--- config.mk ---
export PLATFORM = asap7
export DESIGN_NAME = spi_reg_pwm_bank
export DESIGN_NICKNAME = d
export VERILOG_FILES = /design/src/rtl/spi_reg_pwm_bank.sv
export SDC_FILE = /design/constraint.sdc
export NUM_CORES = 2
export LEC_CHECK = 0
export ABC_AREA = 1
export ABC_CLOCK_PERIOD_IN_PS = 1460
export BUFFER_PORTS_ARGS = -buffer_cell BUFx2_ASAP7_75t_R
export CAP_MARGIN = 20
export CORE_MARGIN = 1.5
export CORE_UTILIZATION = 40
export CORNER = WC
export CTS_CLUSTER_SIZE = 10
export DETAILED_ROUTE_END_ITERATION = 10
export GPL_TIMING_DRIVEN = 0
export PLACE_DENSITY = 0.61
export SYNTH_ARGS = -nofsm -noshare
export SYNTH_HDL_FRONTEND = slang
export SYNTH_SLANG_ARGS = --single-unit
export TNS_END_PERCENT = 100
--- constraint.sdc ---
# times in ps, capacitances in fF
create_clock -name clk -period 1460 [get_ports clk]
set_clock_uncertainty 20 [all_clocks]
set_input_delay 73 -clock clk [delete_from_list [all_inputs] [get_ports clk]]
set_output_delay 73 -clock clk [all_outputs]
set_load 10 [all_outputs]
--- src/rtl/spi_reg_pwm_bank.sv ---
// Bank of PWM channels configured from a 400-bit SPI register image.
// The image is staged on every SPI frame end; each channel adopts it at its own period boundary.
module spi_reg_pwm_bank #(
   parameter int NUM_CH  = 12,
   parameter int CLK_DIV = 4
) (
   input  logic              clk,
   input  logic              rst_n,
   input  logic              cs,
   input  logic [399:0]      reg_bits,
   output logic [NUM_CH-1:0] pwm_out,
   output logic [NUM_CH-1:0] update_pending,
   output logic [7:0]        frame_count
);

   localparam int PW = (CLK_DIV > 1) ? $clog2(CLK_DIV) : 1;

   logic          cs_s1;
   logic          cs_s2;
   logic          frame_end;
   logic          tick;
   logic [PW-1:0] presc;

   logic [15:0]       stg_p [NUM_CH];
   logic [15:0]       stg_d [NUM_CH];
   logic [NUM_CH-1:0] stg_e;
   logic [15:0]       act_p [NUM_CH];
   logic [15:0]       act_d [NUM_CH];
   logic [NUM_CH-1:0] act_e;
   logic [15:0]       cnt   [NUM_CH];
   logic [NUM_CH-1:0] load;

   // Reserved bits and slots of absent channels are intentionally not decoded.
   logic unused_bits;
   assign unused_bits = ^reg_bits;

   always_ff @(posedge clk or negedge rst_n) begin
      if (!rst_n) begin
         cs_s1       <= 1'b1;
         cs_s2       <= 1'b1;
         frame_count <= '0;
      end else begin
         cs_s1 <= cs;
         cs_s2 <= cs_s1;
         if (frame_end) frame_count <= frame_count + 8'd1;
      end
   end

   assign frame_end = cs_s1 & ~cs_s2;
   assign tick      = (presc == PW'(CLK_DIV - 1));

   always_ff @(posedge clk or negedge rst_n) begin
      if (!rst_n)    presc <= '0;
      else if (tick) presc <= '0;
      else           presc <= presc + PW'(1);
   end

   // A disabled channel has no period, so any pending config is taken on every tick.
   always_comb begin
      load = '0;
      for (int unsigned i = 0; i < NUM_CH; i++) begin
         load[i] = tick & update_pending[i] & (~act_e[i] | (cnt[i] >= act_p[i]));
      end
   end

   always_ff @(posedge clk or negedge rst_n) begin
      if (!rst_n) begin
         for (int unsigned i = 0; i < NUM_CH; i++) begin
            stg_p[i] <= '0;
            stg_d[i] <= '0;
            act_p[i] <= '0;
            act_d[i] <= '0;
            cnt[i]   <= '0;
         end
         stg_e          <= '0;
         act_e          <= '0;
         update_pending <= '0;
         pwm_out        <= '0;
      end else begin
         for (int unsigned i = 0; i < NUM_CH; i++) begin
            if (tick) begin
               if (act_e[i] && (cnt[i] < act_p[i])) cnt[i] <= cnt[i] + 16'd1;
               else                                 cnt[i] <= '0;
            end
            if (load[i]) begin
               act_p[i] <= stg_p[i];
               act_d[i] <= stg_d[i];
               act_e[i] <= stg_e[i];
            end
            // A new snapshot in the same cycle as a load re-arms pending for the next boundary.
            if (frame_end) begin
               stg_p[i]          <= reg_bits[32*i +: 16];
               stg_d[i]          <= reg_bits[32*i+16 +: 16];
               stg_e[i]          <= reg_bits[384+i];
               update_pending[i] <= 1'b1;
            end else if (load[i]) begin
               update_pending[i] <= 1'b0;
            end
            pwm_out[i] <= act_e[i] & (cnt[i] < act_d[i]);
         end
      end
   end

endmodule

--- asap7_excerpts/config.mk ---
# Some lines of asap7/config.mk
# The design's config.mk overrides what is set with ?=.
export DONT_USE_CELLS          = *x1p*_ASAP7* *xp*_ASAP7*
export DONT_USE_CELLS          += SDF* ICG*
export PLACE_DENSITY ?= 0.60
export MIN_ROUTING_LAYER       ?= M2
export MIN_CLK_ROUTING_LAYER   ?= M4
export MAX_ROUTING_LAYER       ?= M7
--- asap7_excerpts/tech.lef ---
# Some lines of asap7/lef/asap7_tech_1x_201209.lef
LAYER M1
  TYPE ROUTING ;
  DIRECTION VERTICAL ;
  PITCH 0.036 ;
  WIDTH 0.018 ;
END M1
LAYER M2
  TYPE ROUTING ;
  DIRECTION HORIZONTAL ;
  WIDTH 0.018 ;
  PITCH 0.045 0.036 ;
END M2
LAYER M3
  TYPE ROUTING ;
  DIRECTION VERTICAL ;
  PITCH 0.036 ;
  WIDTH 0.018 ;
END M3
LAYER M4
  TYPE ROUTING ;
  DIRECTION HORIZONTAL ;
  PITCH 0.048 ;
  WIDTH 0.024 ;
END M4
LAYER M5
  TYPE ROUTING ;
  DIRECTION VERTICAL ;
  PITCH 0.048 ;
  WIDTH 0.024 ;
END M5
LAYER M6
  TYPE ROUTING ;
  DIRECTION HORIZONTAL ;
  PITCH 0.064 ;
  WIDTH 0.032 ;
END M6
LAYER M7
  TYPE ROUTING ;
  DIRECTION VERTICAL ;
  PITCH 0.064 ;
  WIDTH 0.032 ;
  TYPE ROUTING ;
  DIRECTION VERTICAL ;
END M7
# Some lines of asap7/lef/asap7sc7p5t_28_R_1x_220121a.lef
SITE asap7sc7p5t
  CLASS CORE ;
  SIZE 0.054 BY 0.270 ;
END asap7sc7p5t
--- asap7_excerpts/setRC.tcl ---
# Some lines of asap7/setRC.tcl
# kohm/um and fF/um, for estimates until the routed wires are extracted.
set_layer_rc -layer M2 -resistance 4.62311E-02 -capacitance 1.84542E-01
set_layer_rc -layer M3 -resistance 3.63251E-02 -capacitance 1.53955E-01
set_layer_rc -layer M4 -resistance 2.03083E-02 -capacitance 1.89434E-01
set_layer_rc -layer M5 -resistance 1.93005E-02 -capacitance 1.71593E-01
set_layer_rc -layer M6 -resistance 1.18619E-02 -capacitance 1.76146E-01
set_layer_rc -layer M7 -resistance 1.25311E-02 -capacitance 1.47030E-01
set_wire_rc -signal -resistance 3.23151E-02 -capacitance 1.73323E-01
set_wire_rc -clock -resistance 5.13971E-02 -capacitance 1.44549E-01
--- asap7_excerpts/cells.lib ---
/* Excerpt of the cell library that the flow read, with its values unchanged. Cells: for some kinds
   of gate, the type with the most total area after synthesis. It also covers part of the worst
   setup path after synthesis. Some of that path's arcs have their delay table, with only the index
   points near the path's slews and loads. Of an arc's conditions, only those that set its delay on
   the path are kept. Further tables are examples, with their first few index points only. Units and
   nominal conditions, the same in each file, are given once. Everything else is left out. */
/* asap7/lib/NLDM/asap7sc7p5t_AO_RVT_SS_nldm_211120.lib.gz */
library (asap7sc7p5t_AO_RVT_SS_nldm_211120) {
  delay_model : table_lookup;
  capacitive_load_unit (1,ff);
  leakage_power_unit : "1pW";
  time_unit : "1ps";
  voltage_unit : "1V";
  input_threshold_pct_fall : 50;
  input_threshold_pct_rise : 50;
  nom_temperature : 100;
  nom_voltage : 0.63;
  output_threshold_pct_fall : 50;
  output_threshold_pct_rise : 50;
  slew_lower_threshold_pct_fall : 10;
  slew_lower_threshold_pct_rise : 10;
  slew_upper_threshold_pct_fall : 90;
  slew_upper_threshold_pct_rise : 90;
  operating_conditions (PVT_0P63V_100C) {
    process : 1;
    temperature : 100;
    voltage : 0.63;
  }
  lu_table_template (delay_template_7x7_x1) {
    variable_1 : input_net_transition;
    variable_2 : total_output_net_capacitance;
  }
  cell (AOI22x1_ASAP7_75t_R) {
    area : 0.1458;
    pin (Y) {
      direction : output;
      function : "(!A1 * !B1) + (!A1 * !B2) + (!A2 * !B1) + (!A2 * !B2)";
      timing () {
        related_pin : "B1";
        timing_sense : negative_unate;
        timing_type : combinational;
        when : "(!A1 * !A2 * B2)";
        cell_fall (delay_template_7x7_x1) {
          index_1 ("20, 40, 80");
          index_2 ("0.72, 1.44, 2.88");
          values ( \
            "16.7163, 19.9319, 26.2846", \
            "20.9803, 24.7628, 31.6455", \
            "27.2258, 32.1011, 40.182" \
          );
        }
      }
    }
    pin (A1) {
      direction : input;
      capacitance : 0.987656;
    }
    pin (A2) {
      direction : input;
      capacitance : 1.12209;
    }
    pin (B1) {
      direction : input;
      capacitance : 0.901128;
    }
    pin (B2) {
      direction : input;
      capacitance : 1.03835;
    }
  }
}
/* asap7/lib/NLDM/asap7sc7p5t_INVBUF_RVT_SS_nldm_220122.lib.gz */
library (asap7sc7p5t_INVBUF_RVT_SS_nldm_211120) {
  lu_table_template (delay_template_7x7_x1) {
    variable_1 : input_net_transition;
    variable_2 : total_output_net_capacitance;
  }
  cell (BUFx3_ASAP7_75t_R) {
    area : 0.08748;
    pin (Y) {
      direction : output;
      function : "A";
      timing () {
        related_pin : "A";
        timing_sense : positive_unate;
        timing_type : combinational;
        cell_rise (delay_template_7x7_x1) {
          index_1 ("80, 160, 320");
          index_2 ("2.88, 5.76, 11.52");
          values ( \
            "47.4832, 54.324, 67.0602", \
            "61.3566, 68.4197, 81.1013", \
            "80.082, 87.7301, 100.672" \
          );
        }
      }
    }
    pin (A) {
      direction : input;
      capacitance : 0.587707;
    }
  }
  cell (INVx1_ASAP7_75t_R) {
    area : 0.04374;
    leakage_power () {
      value : 707.158;
    }
    pin (Y) {
      direction : output;
      function : "!A";
      timing () {
        related_pin : "A";
        timing_sense : negative_unate;
        timing_type : combinational;
        cell_rise (delay_template_7x7_x1) {
          index_1 ("40, 80");
          index_2 ("1.44, 2.88, 5.76, 11.52");
          values ( \
            "26.8262, 36.9058, 55.3468, 92.0173", \
            "36.0015, 49.924, 70.5385, 107.323" \
          );
        }
      }
    }
    pin (A) {
      direction : input;
      capacitance : 0.578766;
    }
  }
}
/* asap7/lib/NLDM/asap7sc7p5t_OA_RVT_SS_nldm_211120.lib.gz */
library (asap7sc7p5t_OA_RVT_SS_nldm_211120) {
  lu_table_template (delay_template_7x7_x1) {
    variable_1 : input_net_transition;
    variable_2 : total_output_net_capacitance;
  }
  cell (OAI21x1_ASAP7_75t_R) {
    area : 0.11664;
    leakage_power () {
      value : 1909.21;
    }
    pin (Y) {
      direction : output;
      function : "(!A1 * !A2) + (!B)";
      timing () {
        related_pin : "A2";
        timing_sense : negative_unate;
        timing_type : combinational;
        cell_fall (delay_template_7x7_x1) {
          index_1 ("20, 40, 80");
          index_2 ("0.72, 1.44");
          values ( \
            "14.9205, 18.25", \
            "18.8855, 22.7291", \
            "24.6344, 29.6402" \
          );
        }
      }
    }
    pin (A1) {
      direction : input;
      capacitance : 1.02824;
    }
    pin (A2) {
      direction : input;
      capacitance : 0.874367;
    }
    pin (B) {
      direction : input;
      capacitance : 1.16756;
    }
  }
}
/* asap7/lib/NLDM/asap7sc7p5t_SEQ_RVT_SS_nldm_220123.lib */
library (asap7sc7p5t_SEQ_RVT_SS_nldm_220123) {
  lu_table_template (delay_template_7x7) {
    variable_1 : input_net_transition;
    variable_2 : total_output_net_capacitance;
  }
  power_lut_template (passive_power_template_7x1) {
    variable_1 : input_transition_time;
  }
  cell (DFFASRHQNx1_ASAP7_75t_R) {
    area : 0.37908;
    leakage_power () {
      value : 4004.39;
    }
    pin (QN) {
      direction : output;
      function : "IQN";
      timing () {
        related_pin : "CLK";
        timing_sense : non_unate;
        timing_type : rising_edge;
        cell_fall (delay_template_7x7) {
          index_1 ("5, 10");
          index_2 ("1.44, 2.88, 5.76");
          values ( \
            "89.6984, 103.894, 124.444", \
            "91.5516, 105.75, 126.286" \
          );
        }
      }
    }
    pin (CLK) {
      direction : input;
      capacitance : 0.433982;
      internal_power () {
        when : "(!D * !RESETN * !SETN * !QN)";
        rise_power (passive_power_template_7x1) {
          index_1 ("5, 10, 20");
          values ( \
            "0.212268, 0.210696, 0.208206" \
          );
        }
      }
    }
    pin (D) {
      direction : input;
      capacitance : 0.527811;
    }
    pin (RESETN) {
      direction : input;
      capacitance : 0.704025;
    }
    pin (SETN) {
      direction : input;
      capacitance : 1.02641;
    }
    ff (IQN,IQNN) {
      clear : "!SETN";
      clocked_on : "CLK";
      next_state : "!D";
      preset : "!RESETN";
    }
  }
}
/* asap7/lib/NLDM/asap7sc7p5t_SIMPLE_RVT_SS_nldm_211120.lib.gz */
library (asap7sc7p5t_SIMPLE_RVT_SS_nldm_211120) {
  lu_table_template (delay_template_7x7_x1) {
    variable_1 : input_net_transition;
    variable_2 : total_output_net_capacitance;
  }
  power_lut_template (power_template_7x7_x1) {
    variable_1 : input_transition_time;
    variable_2 : total_output_net_capacitance;
  }
  cell (NAND2x1_ASAP7_75t_R) {
    area : 0.08748;
    leakage_power () {
      value : 1019.9;
    }
    pin (Y) {
      direction : output;
      function : "(!A) + (!B)";
      timing () {
        related_pin : "A";
        timing_sense : negative_unate;
        timing_type : combinational;
        cell_rise (delay_template_7x7_x1) {
          index_1 ("20, 40, 80");
          index_2 ("0.72, 1.44");
          values ( \
            "20.3222, 25.1208", \
            "27.0473, 32.5429", \
            "36.5192, 44.0199" \
          );
        }
      }
      internal_power () {
        related_pin : "B";
        rise_power (power_template_7x7_x1) {
          index_1 ("5, 10");
          index_2 ("0.72, 1.44, 2.88");
          values ( \
            "0.154834, 0.159677, 0.1632", \
            "0.148475, 0.154539, 0.158739" \
          );
        }
      }
    }
    pin (A) {
      direction : input;
      capacitance : 0.924899;
    }
    pin (B) {
      direction : input;
      capacitance : 0.924444;
    }
  }
  cell (NOR3x1_ASAP7_75t_R) {
    area : 0.16038;
    pin (Y) {
      direction : output;
      function : "(!A * !B * !C)";
      timing () {
        related_pin : "B";
        timing_sense : negative_unate;
        timing_type : combinational;
        cell_fall (delay_template_7x7_x1) {
          index_1 ("40, 80");
          index_2 ("0.72, 1.44, 2.88");
          values ( \
            "26.3265, 30.6084, 38.2149", \
            "36.0938, 42.0527, 51.9829" \
          );
        }
      }
    }
    pin (A) {
      direction : input;
      capacitance : 1.23665;
    }
    pin (B) {
      direction : input;
      capacitance : 1.19875;
    }
    pin (C) {
      direction : input;
      capacitance : 1.15363;
    }
  }
}
; ---- Use of the excerpt's cells after synthesis
[synth_cells_by_type]
columns = lib_cell, n, area_um2
row1 = DFFASRHQNx1, 1020, 386.662
row2 = NAND2x1, 1209, 105.763
row3 = INVx1, 1069, 46.758
row4 = OAI21x1, 362, 42.224
row5 = BUFx3, 82, 7.173
row6 = NOR3x1, 37, 5.934
row7 = AOI22x1, 38, 5.540
row8 = types not in the excerpt (32), 2501, 262.659
row9 = total, 6318, 862.713

; ---- Slew, load and delay along the worst setup path after synthesis
; No wires, ideal clock.
[synth_path_start]
path_type = reg2reg
launch_clock_arrival_ps = 0.0
[synth_arcs]
columns = lib_cell, arc, edge_in_out, in_slew_ps, load_fF, cell_delay_ps, out_arrival_ps
row1 = DFFASRHQNx1, CLK -> QN, rise -> fall, 0.0, 4.19, 111.4, 111.4
row2 = INVx1, A -> Y, fall -> rise, 72.4, 4.19, 56.6, 168.0
row3 = AOI22x1, B1 -> Y, rise -> fall, 74.3, 1.64, 32.2, 200.2
row4 = INVx1, A -> Y, fall -> rise, 41.4, 2.18, 32.4, 232.6
row5 = NOR3x1, B -> Y, rise -> fall, 40.9, 0.92, 27.8, 260.4
row6 = NAND2x1, B -> Y, fall -> rise, 32.6, 1.81, 29.3, 289.7
row7 = NAND2x1, B -> Y, rise -> fall, 36.9, 0.88, 18.1, 307.8
row8 = AOI21x1, A2 -> Y, fall -> rise, 19.7, 5.26, 47.7, 355.5
row9 = BUFx3, A -> Y, rise -> rise, 85.6, 8.74, 61.9, 417.4
row10 = OAI21x1, A2 -> Y, rise -> fall, 48.7, 0.89, 21.1, 438.5
row11 = NAND2x1, A -> Y, fall -> rise, 27.0, 0.53, 21.3, 459.8
[synth_capture]
arrival_time_ps = 459.8
required_time_ps = 1403.5
setup_slack_ps = 943.7

==> results.md <==
- Post-synthesis compound-gate area fraction: a little over an eighth
- CP arrival: about 870 ps
- Layout Area Growth over Synthesis: 26.3%
- Netlist cell types: 39
- PD cells: between 2000 and 3000 nW/um^2
- Syn Inst Count: 6,318
- Largest net degree at the start of global routing: 75
- CTS tree: built
- Die H: a little under 50 um
- Reg power frac: 33.5%
- Run status: finished clean
- Largest family of logic cells by synthesized area: simple AND/OR/NAND/NOR gates
- Final wirelength: between 20 and 25 mm
- Period utilisation layout: 54.3%
- Worst ir drop on vdd: between 1 and 1.5 mV
- Critical Path RT: 1538 ps
- DR WL/cell: ~2.4 um
- Number of synthesized register bits: around 1,000
- First-pass GRT wire length: ~33 mm
- Detailed Place HPWL: 16.3 mm
- # nets final: between 9,000 and 10,000
- Antenna viol nets, final: 0
- RSZ-0062 raised after global routing: false
- Worst setup SP type: flop
- Main synth FF type: DFFASRHQNx1
- Adder-cell share of the synthesized area: ~1.2%
- Crit. End Element: flop
- Worst Path Max Fanout: 10
- Starting Density: approximately two fifths
- Clk slew on worst S/H paths: 17 ps
- I/O pin total: about 440
- Tightest Pin Transition: 200 ps
- Vias in the first global route: 58,600
- Post-CTS Resized: 0
- Sink Count: between 1,000 and 1,500
- Combinational fraction of design power: about 36%
- NetSw: between 900 and 1000 uW
- Final Util: between 50% and 60%
- Share of layout cells above drive strength 1: about 28%
- Clock latency on the worst-skew pair: between 100 and 150 ps
- Rows: approximately 170
- Root buf cell: BUFx16f
- Core Area: approximately 2100 sq um
- DIE AREA: between 2000 and 2500 sq um
- CTS Buf Count: 111
- Synth Warn #: 1
- Slew HR: roughly 37%
- Final Max Tran Viols: 0
- Internal power: approximately 1800 uW
- GPL Wtd Cong: slightly below 0.6
- Routed vias: between 60,000 and 70,000
- FMAX: between 1000 and 1500 MHz
- Final setup vio count: 0
- Synth area leaders: DFFASRHQNx1, NAND2x1, INVx1
- Post-synth top area share: between 40 and 50%
- DR iter-0 viols: about 1,200
- Detailed Routing Iterations Pass 1: 4
- All-Layer GR Usage: between 10% and 20%
- Chip Width: 49.4 um
- Avg Inst Size Synth: 0.137 sq um
- Residual DRC: 0
- Max Cap Viol: 0
- CTS max path bufs: 3
- Worst Hold Class: primary input to flop
- Register area share after synthesis: roughly 45%
- Post-synthesis cell area: roughly 860 sq um
- Clk pwr share: 30.8%
- Post-Route Setup TNS: 0 ps
- P_leak: between 10 and 15 uW
- Switching portion of total power: ~35%
- Leading area contributor after synthesis: DFFASRHQNx1
- Period minus WS final: around 790 ps
- Xor/xnor cell area share of the yosys netlist: under 10%
- Final hold violations: 0
- H-Tree Depth: 3
- Vias/cell: slightly below 7
- Async SR Flop Fraction: 100%
- Crit Path Class: flop to flop
- Diodes inserted: 0
- Port Buffer Count: 430
- Simple-gate portion of the synthesized area: 26.4%
- GR Overflow Total: 0
-- Yosys cell counts (131+ instances only) --
cell and instances:
AND3x1 396, NAND2x1 1209, NOR2x1 477, AOI21x1 131
DFFASRHQNx1 1020, XNOR2x2 147, OAI21x1 362, INVx1 1069
AO21x1 481, NAND3x1 151, XOR2x2 160, BUFx2 206
-- stage by stage --
step / cells / cell area (sq um) / hold WS [ps] / setup slack, ps / total power (uW)
after floorplan: 7337 / 907 / 10.2 / 944 / 1740
after global placement: 8195 / 951 / 59.9 / -3009 / 1890
after detailed placement: 8212 / 959 / 60.0 / 662 / 1880
after CTS: 9458 / 1090 / 0.160 / 650 / 2790
after global routing: 9458 / 1090 / 8.42 / 626 / 2880
final: 9458 / 1090 / 18.7 / 667 / 2780
-- critical path, stage by stage (launching register included) --
cell and delay [ps]:
DFFASRHQNx1 100, NOR2x1 68, BUFx3 82, INVx2 83
BUFx2 124, BUFx3 100, NOR3x1 63, AND2x2 47
NOR3x1 19
-- what timing repair did --
item / CTS / global route
setup buffers: 0 / 0
hold buffers: 1129 / 0
endpoints found under the hold margin: 596 / 0
-- state kept, by name, summed over array words and instances (netlist names) --
| name | flops |
|---|---|
| cnt | 192 |
| stg_p | 192 |
| act_p | 192 |
| act_d | 192 |
| stg_e | 12 |
| stg_d | 192 |
| cs_s1 | 1 |
| update_pending | 12 |
| cs_s2 | 1 |
| act_e | 12 |
| frame_count | 8 |
| presc | 2 |
| pwm_out | 12 |
-- per-layer routing --
| metal | GRT usage, % | wire length [um] |
|---|---|---|
| M5 | 2.27 | 677 |
| M6 | 0 | 0 |
| M3 | 21.9 | 10800 |
| M2 | 26.3 | 8740 |
| M4 | 2.38 | 2070 |
| M7 | 0 | 0 |
-- cell type report --
| class | instances | area, sq um |
|---|---|---|
| fill | 10900 | 1050 |
| timing repair buffer | 1576 | 121 |
| buffer | 297 | 23.6 |
| sequential | 1020 | 387 |
| clock inverter | 4 | 0.583 |
| clock buffer | 113 | 48.4 |
| inverter | 1079 | 47.3 |
| tie | 1020 | 44.6 |
| multi-input combinational | 3921 | 405 |
| tap | 428 | 12.5 |
-- cell families (layout without fill, tap and decap cells) --
group                      after synthesis  in the layout
and+or+nand+nor                       2431           2431
buffers and inverters                 1376           3069
AOI/OAI and AO/OA                     1089           1089
DFF                                   1020           1020
xor gates and xnor gates               320            320
adders and majority gates               81             81
other                                    1           1020
-- cells in the final DEF (no fill, tap or decap), types with 131 or more instances in the layout --
cell type    instances
OAI21x1            362
NAND3x1            151
XNOR2x2            147
NAND2x1           1209
DFFASRHQNx1       1020
INVx1             1069
XOR2x2             160
BUFx2             1764
AND3x1             396
AOI21x1            131
TIEHIx1           1020
AO21x1             481
NOR2x1             477
-- power by group through the flow --
stage                     clock, uW  combinational (uW)  sequential, uW
after floorplan                   0                 824             916
after global placement            0                 930             961
after detailed placement          0                 946             939
after CTS                       866                 991             932
after global routing            891                1050             943
final                           857                 991             931
-- final timing paths --
check,from,end,slack [ps],cells past startpoint
hold reg to reg,stg_d[157],act_d[157],56,1
hold / removal,reg_bits[342],stg_d[22],19,5
setup / recovery,presc[0],cnt[123],667,8
max in group asynchronous,rst_n,stg_d[188],870,9
setup reg to reg,presc[0],cnt[123],667,8
min in group asynchronous,rst_n,stg_d[91],21,4
Power figures use the tool's default switching activity.
